--- src/rtl/memory_image_loader.sv ---
// Stream loader for the relay computer's program memory: collects a byte
// image plus checksum over valid/ready, verifies it and hands it over.
// Ports:
//   clock, reset (async, active-low)
//   start: begin a new image (ignored while loading)
//   byte_in/byte_valid/byte_ready: byte stream handshake
//   initial_memory: assembled image, stream byte k at index k
//   loadMem/loadMemComplete: copy request to the computer and its ack
//   busy, done, error: status; done/error are sticky until next start
module memory_image_loader #(
   parameter int DEPTH   = 15,
   parameter int WIDTH   = 8,
   parameter int TIMEOUT = 255
) (
   input  logic                         clock,
   input  logic                         reset,
   input  logic                         start,
   input  logic [WIDTH-1:0]             byte_in,
   input  logic                         byte_valid,
   output logic                         byte_ready,
   output logic [DEPTH-1:0][WIDTH-1:0]  initial_memory,
   output logic                         loadMem,
   input  logic                         loadMemComplete,
   output logic                         busy,
   output logic                         done,
   output logic                         error
);

   localparam int CW = $clog2(DEPTH + 1);
   localparam int TW = $clog2(TIMEOUT + 1);
   localparam logic [CW-1:0] LAST  = CW'(DEPTH - 1);
   localparam logic [TW-1:0] TLAST = TW'(TIMEOUT - 1);

   typedef enum logic [2:0] {
      IDLE, RECV, CHECK, LOAD, DONE, ERR
   } state_t;

   state_t           state;
   logic [CW-1:0]    count;
   logic [WIDTH-1:0] sum;
   logic [WIDTH-1:0] sum_next;
   logic [TW-1:0]    timer;
   logic             xfer;

   assign xfer     = byte_valid && byte_ready;
   assign sum_next = sum + byte_in;

   always_ff @(posedge clock or negedge reset) begin
      if (!reset) begin
         state          <= IDLE;
         initial_memory <= '0;
         count          <= '0;
         sum            <= '0;
         timer          <= '0;
         byte_ready     <= 1'b0;
         loadMem        <= 1'b0;
         busy           <= 1'b0;
         done           <= 1'b0;
         error          <= 1'b0;
      end else if (start && state != LOAD) begin
         // Fresh image from any non-LOAD state; a byte offered on
         // this edge is dropped.
         state          <= RECV;
         initial_memory <= '0;
         count          <= '0;
         sum            <= '0;
         timer          <= '0;
         byte_ready     <= 1'b1;
         loadMem        <= 1'b0;
         busy           <= 1'b1;
         done           <= 1'b0;
         error          <= 1'b0;
      end else begin
         unique case (state)
            RECV: begin
               if (xfer) begin
                  initial_memory[count] <= byte_in;
                  sum                   <= sum_next;
                  count                 <= count + CW'(1);
                  if (count == LAST) state <= CHECK;
               end
            end
            CHECK: begin
               // Checksum byte only folds into the sum; not stored.
               if (xfer) begin
                  byte_ready <= 1'b0;
                  if (sum_next == '0) begin
                     state   <= LOAD;
                     loadMem <= 1'b1;
                     timer   <= '0;
                  end else begin
                     state <= ERR;
                     busy  <= 1'b0;
                     error <= 1'b1;
                  end
               end
            end
            LOAD: begin
               // Ack wins over a timeout on the same edge.
               if (loadMemComplete) begin
                  state   <= DONE;
                  loadMem <= 1'b0;
                  busy    <= 1'b0;
                  done    <= 1'b1;
               end else if (timer == TLAST) begin
                  state   <= ERR;
                  loadMem <= 1'b0;
                  busy    <= 1'b0;
                  error   <= 1'b1;
               end else begin
                  timer <= timer + TW'(1);
               end
            end
            default: ;
         endcase
      end
   end

endmodule

--- config.mk ---
export PLATFORM = ihp-sg13g2
export DESIGN_NAME = memory_image_loader
export DESIGN_NICKNAME = d
export VERILOG_FILES = /design/src/rtl/memory_image_loader.sv
export SDC_FILE = /design/constraint.sdc
export NUM_CORES = 1
export LEC_CHECK = 0
export BUFFER_PORTS_ARGS = -buffer_cell sg13g2_buf_2
export CAP_MARGIN = 20
export CORE_MARGIN = 18
export CORE_UTILIZATION = 35
export DETAILED_ROUTE_END_ITERATION = 16
export GPL_ROUTABILITY_DRIVEN = 1
export HOLD_SLACK_MARGIN = 0.15
export SLEW_MARGIN = 5
export SYNTH_ARGS = -nofsm -noshare
export SYNTH_HDL_FRONTEND = slang
export SYNTH_SLANG_ARGS = --single-unit
--- constraint.sdc ---
create_clock -name clock -period 1.9 [get_ports clock]
set_input_delay 0.38 -clock clock [delete_from_list [all_inputs] [get_ports clock]]
set_output_delay 0.38 -clock clock [all_outputs]
set_load 0.01 [all_outputs]
==> results of run 1 <==
==> routing by layer <==
metal   wire (um)  vias up
Metal1          -     3437
Metal4        745        3
Metal5         11        -
Metal2      16400     3082
Metal3      15160      114
==> flip-flops by register name, summed over array words and instances, names as in the netlist <==
name,flops
done,1
sum,8
initial_memory,120
state,3
byte_ready,1
timer,8
busy,1
loadMem,1
error,1
count,4
==> final cells by class <==
type                            instances  area share (%)
Multi-Input combinational cell        594           32.01
Sequential cell                       148           43.85
Clock buffer                           49           9.097
Clock inverter                         12          0.3950
Timing Repair Buffer                  273           13.69
Inverter                               28          0.9547
==> cells by family after synthesis <==
logic type                Yosys count  share of synthesized area (%)
and+or+nand+nor                   377                          22.89
AOI/OAI and AO/OA                 195                          14.03
muxes                               6                         0.8118
buffers and inverters              96                          6.468
xor gates and xnor gates           16                          1.732
DFF                               148                          54.07
==> worst max-delay path, stage by stage, from the launching register on <==
cell and delay (ns):
dfrbpq_1 0.25, a22oi_1 0.11, o21ai_1 0.24, a21oi_1 0.12, nor3_1 0.17, xor2_1 0.12, or4_2 0.28, a21o_2 0.18
a21o_1 0.12
==> synthesized netlist by cell type (5+ instances only) <==
library cell	n	area, um2
inv_1	25	136.1
dfrbpq_1	148	7250
nand2_1	207	1502
a21oi_1	133	1207
o21ai_1	29	263.1
buf_4	5	72.58
nor2_1	63	457.2
a221oi_1	7	101.6
nand2b_1	15	136.1
and2_1	15	136.1
nor4_1	5	54.43
a22oi_1	13	141.0
a21o_1	11	139.7
buf_2	6	54.43
nor3_1	14	127.0
nor2b_1	6	54.43
buf_1	48	348.4
xnor2_1	13	188.7
buf_8	8	188.7
mux2_1	6	108.9
nand3_1	24	217.7
==> report_power, final <==
part | total, mW | internal [mW] | switching (mW)
clock | 3.63 | 2.51 | 1.11
combinational | 1.66 | 0.640 | 1.02
sequential | 4.88 | 4.67 | 0.201
total | 10.2 | 7.83 | 2.34
==> stage by stage <==
stage	setup TNS, ns	total power [mW]	hold slack (ns)	util, %	setup slack (ns)
2_1_floorplan	0	5.995	0.2808	-	0.1717
3_3_place_gp	0	6.543	0.2853	39.70	0.007180
3_5_place_dp	-0.07570	6.570	0.2879	39.70	-0.02448
4_1_cts	0	10.21	0.1825	43.86	0.1440
5_1_grt	0	10.60	0.1779	43.90	0.03350
6_report	0	10.17	0.1898	43.90	0.1934
==> worst max path at each step <==
stage / from / end / slack [ns] / cells past startpoint
floorplan: byte_in[1] / timer[4] / 0.17 / 9
global placement: byte_in[1] / timer[4] / 0.007 / 9
detailed placement: byte_in[1] / timer[2] / -0.02 / 10
CTS: sum[1] / timer[2] / 0.14 / 8
global route: sum[1] / error / 0.03 / 9
finish: sum[0] / timer[2] / 0.19 / 8
==> timing repair <==
action                                  CTS  global route
setup buffers                             0             2
endpoints found under the setup margin    0             6
hold buffers                              0             0
==> metrics.txt, run 1 <==
cts bufs inserted 49; worst-path fanout max 8; WP data arrival approximately 2 ns; WL/cell 29.26 um; final hold violation count 0; synthesized cell area between 10000 and 15000 um2; global routing's busiest layer Metal2; quantity of gates resized following cts 0; Hold Path Cell Cnt 2; fill count 2360; syn_nets 851; Hold Path Class in -> reg; design area 16530 um2; Initial Utilization 35.61%; first-pass GRT wire length 49130 um; pin count of the biggest net entering global routing 17; clock-pin slew on the worst setup and hold paths 0.03 ns; part of the Yosys area used for sequential elements 54.07%; die extent in x 231.7 um; Metal2 Usage GRT about a fifth; GR Overflow Total 0; Final Non-Filler Cells 1104; post-synth cell types 37; Final Setup Violations 0; reg-to-reg endpoint timer[2]; initial antenna violation count 0; CP Launch Type flop; VDD IR-drop max 0.01631 V; diode count 0; Setup crit end kind flop; Clock Skew ~0.0085 ns; Hold Startpoint loadMemComplete; Placeable Area 37660 um2; required time of the critical path 2.15 ns; die area 53700 um2; Metal3 Resource Use GR between 10% and 20%; commonest non-fill, non-tap cell in the layout nand2_1; crit share post-route between 80% and 90%; Total Routing Usage GR 7.908%; routed vias/inst 6.011; H-tree levels 5; Ports 138; failing checks fanout limit; Tapcells 0; Worst-Margin Slew 0.3283 ns; Placed Cells 1041; area added between synthesis and finish 23.30%; fraction of layout cells with a size suffix above 1 19.38%; Synth Area per Inst 16.00 um2; RSZ-0062 raised after global routing no; clock buffer depth 3; routability cong. 0.5207; DP Area 14950 um2; Synth Warn # 1; detailed-route DRC error count 0; Fmax 586.0 MHz; DR iter-0 viols 302; outcome complete, but fails checks; post-route minimum period 1.707 ns; pwr dens around 610 nW/um2; Final ANT Viol Nets 0; Skew-Pair Late Insertion Delay 0.37 ns; area of the multi-input gates 5293 um2; FF-to-FF path depth 8; Gate Count Post-Synth between 800 and 900; Row Count 51; crit path kind reg -> reg; Max-slew headroom 86.91%; Root Driver buf_8; most frequent cells in the layout nand2_1, dfrbpq_1, buf_2, a21oi_1, buf_1; RR Startpoint sum[0]; count of clock tree sinks 148; Via Count 6636; r2r setup slk 0.19 ns; max-fanout violation count 1; WHS Endpoint state[0]; I/O Buffers 137; FF/Latch Area 7250 um2; chip height 231.7 um; Main synth FF type dfrbpq_1; #FFs+latches synth 148; count of final max-slew check failures 0; max cap viols 0; CTS tree done; Lkg Pwr 1399 nW; drt total wl between 30000 and 40000 um; DRT Pass-1 Iters 5; Net count, final 1107; Post-DP HPWL 24820 um; number of global-route vias before repair 6861; GR Layer Usage Metal4 0%
(Power assumes the default switching activity.)
==> run 2, diff against run 1 <==
--- a/config.mk
+++ b/config.mk
@@ -5,13 +5,14 @@
 export SDC_FILE = /design/constraint.sdc
 export NUM_CORES = 1
 export LEC_CHECK = 0
-export BUFFER_PORTS_ARGS = -buffer_cell sg13g2_buf_2
 export CAP_MARGIN = 20
-export CORE_MARGIN = 18
-export CORE_UTILIZATION = 35
+export CORE_MARGIN = 20
+export CORE_UTILIZATION = 55
 export DETAILED_ROUTE_END_ITERATION = 16
+export DONT_BUFFER_PORTS = 1
 export GPL_ROUTABILITY_DRIVEN = 1
 export HOLD_SLACK_MARGIN = 0.15
+export PLACE_DENSITY = 0.74
 export SLEW_MARGIN = 5
 export SYNTH_ARGS = -nofsm -noshare
 export SYNTH_HDL_FRONTEND = slang
==> metrics.txt, run 2 (synthesized netlist as in run 1, its figures left out) <==
outcome complete, but fails checks; failing checks fanout limit; Hold Path Class in -> async; Clock Skew 0.004818 ns; pwr dens roughly 660 nW/um2; DR iter-0 viols 476; count of final max-slew check failures 0; GR Overflow Total 0; first-pass GRT wire length 44200 um; pin count of the biggest net entering global routing 149; Root Driver buf_8; Setup crit end kind flop; setup ws final 0.08278 ns; Post-DP HPWL approximately 20000 um; crit share post-route 95.64%; crit path kind reg -> reg; cts bufs inserted 49; initial antenna violation count 0; DRT Pass-1 Iters 5; CP peak stage delay 0.30 ns; fraction of layout cells with a size suffix above 1 7.852%; routability cong. 0.5222; max reg flops 120; diode count 0; most frequent cells in the layout nand2_1, dfrbpq_1, a21oi_1, nor2_1, buf_1; area added between synthesis and finish 12.61%; biggest regs initial_memory x120, sum x8, timer x8; CP Launch Type flop; Total Routing Usage GR 10.09%; cell with the largest stage delay on the worst path or4_2; number of global-route vias before repair 5966; post-route minimum period 1.817 ns; CP cell instances a22oi_1 > o21ai_1 > buf_1 > and3_1 > nor3_2 > xor2_1 > or4_2 > a21o_2 > mux2_1; max cap viols 0; Skew-Pair Late Insertion Delay 0.37 ns; drt total wl 30190 um; clock buffer depth 3; die extent in x 196.2 um; commonest non-fill, non-tap cell in the layout nand2_1; CTS tree done; Max-slew headroom a little over four fifths; Ports 138; detailed-route DRC error count 0; largest reg by FF count initial_memory; clock-pin slew on the worst setup and hold paths approximately 0.030 ns; final hold violation count 0; Tapcells 0; die area 38470 um2; chip height 196.2 um; Final ANT Viol Nets 0; Pwr Total a little under 10 mW; H-tree levels 5; required time of the critical path approximately 2.2 ns; VDD IR-drop max 0.03566 V; worst-path fanout max 8; routed vias/inst 6.844; max-fanout violation count 1; count of clock tree sinks 148; Initial Utilization between 50% and 60%; Final Setup Violations 0; Worst-Margin Slew 0.3899 ns; WL/cell 32.92 um; Row Count 40; Placeable Area 23510 um2; dpl ws -0.04609 ns; I/O Buffers 0; Fmax around 550 MHz; Via Count 6276; Net count, final 920; WP data arrival 2.07 ns; Lkg Pwr 623.0 nW; Hold WS 0.1272 ns
-- run 2: cell count changes in the layout (fill, tap and decap cells not counted), sizes merged --
cell / change
buf: -205
dlygate4sd3: +18
-- run 2: through the flow --
step                instances  util, %  instance area, um2  TNS [ns]
floorplan                 838        -               13410         0
global placement          824    55.82               13130         0
detailed placement        824    55.82               13130   -0.1741
CTS                       902    63.67               14970         0
global route              917    64.22               15100  -0.07191
finish                    917    64.22               15100         0
-- run 2: power breakdown --
part           switching (mW)  internal, mW  total [mW]
registers               0.274          4.68        4.95
clock network            1.10          2.51        3.62
logic                   0.852         0.512        1.36
total                    2.23          7.70        9.93
-- run 2: final timing paths --
| check | start | to | slack [ns] | cells after the start |
|---|---|---|---|---|
| min | reset | initial_memory[107] | 0.13 | 0 |
| max | sum[1] | timer[0] | 0.08 | 9 |
| min in group clock | byte_in[4] | initial_memory[92] | 0.14 | 2 |
| max reg2reg | sum[1] | timer[0] | 0.08 | 9 |
| min reg2reg | state[2] | state[2] | 0.33 | 2 |
| max in group asynchronous | reset | loadMem | 1.61 | 0 |
-- run 2: per-layer routing --
metal   track usage [%]  wire length (um)  share of wire, %  vias up
Metal1                -                 -                 -     3067
Metal2            26.32             16120                53     2993
Metal3            15.25             12980                43      212
Metal4          0.04589              1062               3.5        4
Metal5                0                24             0.079        -
-- run 2: layout make-up --
class | count | area, um2
clock inverter | 12 | 65.32
fill | 1132 | 8413
timing repair buffer | 86 | 820.1
inverter | 28 | 157.9
multi-input combinational | 594 | 5303
sequential | 148 | 7250
clock buffer | 49 | 1504
-- run 2: timing repair --
action                     4_1_cts  5_1_grt
setup buffers                    0        4
setup endpoints to repair        0       12
resized for setup                0        2
hold buffers                    17        1
hold endpoints to repair        86        3
-- run 2: worst max-delay path, delay by kind of cell (launching register included) --
family | cells | cell delay [ns]
flops | 1 | 0.26
simple gates | 3 | 0.48
mux | 1 | 0.12
compound gates | 3 | 0.56
buf+inv | 1 | 0.14
xor+xnor | 1 | 0.14
==> run 3, diff against run 2 <==
--- a/config.mk
+++ b/config.mk
@@ -7,13 +7,13 @@
 export LEC_CHECK = 0
 export CAP_MARGIN = 20
 export CORE_MARGIN = 20
-export CORE_UTILIZATION = 55
+export CORE_UTILIZATION = 62
 export DETAILED_ROUTE_END_ITERATION = 16
 export DONT_BUFFER_PORTS = 1
 export GPL_ROUTABILITY_DRIVEN = 1
 export HOLD_SLACK_MARGIN = 0.15
-export PLACE_DENSITY = 0.74
-export SLEW_MARGIN = 5
+export PLACE_DENSITY = 0.82
+export SLEW_MARGIN = 15
 export SYNTH_ARGS = -nofsm -noshare
 export SYNTH_HDL_FRONTEND = slang
 export SYNTH_SLANG_ARGS = --single-unit
==> constraint.sdc (replaced) <==
create_clock -name clock -period 1.9 [get_ports clock]
set_input_delay 0.095 -clock clock [delete_from_list [all_inputs] [get_ports clock]]
set_output_delay 0.095 -clock clock [all_outputs]
set_load 0.01 [all_outputs]
==> metrics.txt, run 3 (synthesized netlist as in run 1, its figures left out) <==
Final Core Density just over 70%; largest reg by FF count initial_memory; Initial Utilization 63.56%; clock power share 36.1%; area added between synthesis and finish 13.45%; GR Overflow Total 0; sequential power share 49.4%; CTS tree done; Final Setup Violations 0; I/O Buffers 0; max cap viols 0; fraction of layout cells with a size suffix above 1 under 10%; Clock Skew about 0.016 ns; required time of the critical path ~2.2 ns; DRT Pass-1 Iters 5; Net count, final 936; CTS Hold Buffers Added 18; clock-pin slew on the worst setup and hold paths 0.03 ns; internal power 7.719 mW; dpl ws 0.08938 ns; first-pass GRT wire length about 45000 um; pwr dens 657.4 nW/um2; count of final max-slew check failures 0; DR iter-0 viols 768; Total Routing Usage GR between 10% and 20%; VDD IR-drop max around 0.0072 V; cts bufs inserted between 40 and 50; Placeable Area 21100 um2; Pwr Total roughly 10 mW; max-fanout violation count 1; Tapcells 0; Lkg Pwr 472.8 nW; H-tree levels 5; Row Count 38; Fmax around 550 MHz; clock buffer depth 3; pin count of the biggest net entering global routing 149; drt total wl 31210 um; Hold Path Class in -> async; WP data arrival ~2 ns; setup total negative slack 0 ns; count of clock tree sinks 148; worst-path fanout max 6; design area 15210 um2; failing checks hold timing, fanout limit; diode count 0; crit path kind in -> reg; Comb pwr share 14.5%; Worst-Margin Slew around 0.36 ns; setup ws final 0.09257 ns; post-route minimum period between 1.5 and 2 ns; switching power share of the total 22.82%; Ports 138; max reg flops 120; number of global-route vias before repair ~6100; Final ANT Viol Nets 0; Post-DP HPWL 20010 um; commonest non-fill, non-tap cell in the layout nand2_1; chip height roughly 190 um; routed vias/inst 7.105; Skew-Pair Late Insertion Delay between 0.3 and 0.4 ns; CP Launch Type primary input; Max-slew headroom 85.63%; crit share post-route a little over nine tenths; biggest regs initial_memory x120, sum x8, timer x8; DP Area 13060 um2; Root Driver buf_8; Setup crit end kind flop; final hold violation count 148; WL/cell 33.45 um; sw power 2.282 mW; Via Count 6629; initial antenna violation count 0; die extent in x around 190 um; routability cong. 0.5225; most frequent cells in the layout nand2_1, dfrbpq_1, a21oi_1, buf_1, nor2_1; die area roughly 35000 um2; Hold WS -0.1551 ns; detailed-route DRC error count 0; outcome complete, but fails checks; Placed Cells 818; Final Non-Filler Cells 933
[run 3: cell count changes in the layout (fill, tap and decap cells not counted)]
cell     before  now
buf_1        62   75
buf_2         2    8
buf_4         4    1
a21oi_1     133  132
a21oi_2       1    2
and2_1       15   14
and2_2        0    1
nor2_1       63   62
nor2_2        0    1
nor2b_1       5    6
nor2b_2       1    0
[run 3: timing repair]
action                                 4_1_cts  5_1_grt
setup endpoints to repair                    0       39
endpoints found under the hold margin      290      148
setup buffers                                0       17
gates resized for setup                      0        6
[run 3: per-layer routing]
layer / wire [um] / track usage (%) / vias to the layer above
Metal1: - / - / 3100
Metal2: 15910 / 30.29 / 3152
Metal3: 12980 / 16.44 / 367
Metal4: 2230 / 0.4927 / 10
Metal5: 86 / 0 / -
[run 3: area by class of cell]
| type | count | area, um2 |
|---|---|---|
| Multi-Input combinational cell | 594 | 5311 |
| Timing Repair Buffer | 102 | 925.3 |
| Sequential cell | 148 | 7250 |
| Inverter | 28 | 157.9 |
| Clock inverter | 12 | 65.32 |
| Fill cell | 902 | 5884 |
| Clock buffer | 49 | 1504 |
[run 3: worst max-delay path: stages]
cell and delay (ns):
dlygate4sd3_1 0.39, buf_1 0.18, inv_2 0.12, nor3_1 0.07
a221oi_1 0.26, xnor2_1 0.22, xnor2_1 0.14, or4_2 0.28
a21o_2 0.18, a21o_1 0.12
[run 3: path summary, 6_finish.rpt]
check                            from                  end  slack, ns  depth (start not counted)
max                        byte_in[2]             timer[1]       0.09                         10
min                             reset  initial_memory[109]      -0.16                          0
max reg2reg                    sum[0]             timer[1]       0.10                          9
min reg2reg                  timer[7]             timer[7]       0.32                          2
max in group asynchronous       reset   initial_memory[10]       1.89                          0
min in group clock              start             count[0]       0.17                          4
[run 3: power by group through the flow]
stage          logic (mW)  clock network (mW)  registers, mW
2_1_floorplan        1.14                   0           4.86
3_3_place_gp         1.19                   0           4.96
3_5_place_dp         1.26                   0           4.97
4_1_cts              1.35                3.62           4.94
5_1_grt              1.58                3.78           4.97
6_report             1.45                3.62           4.94
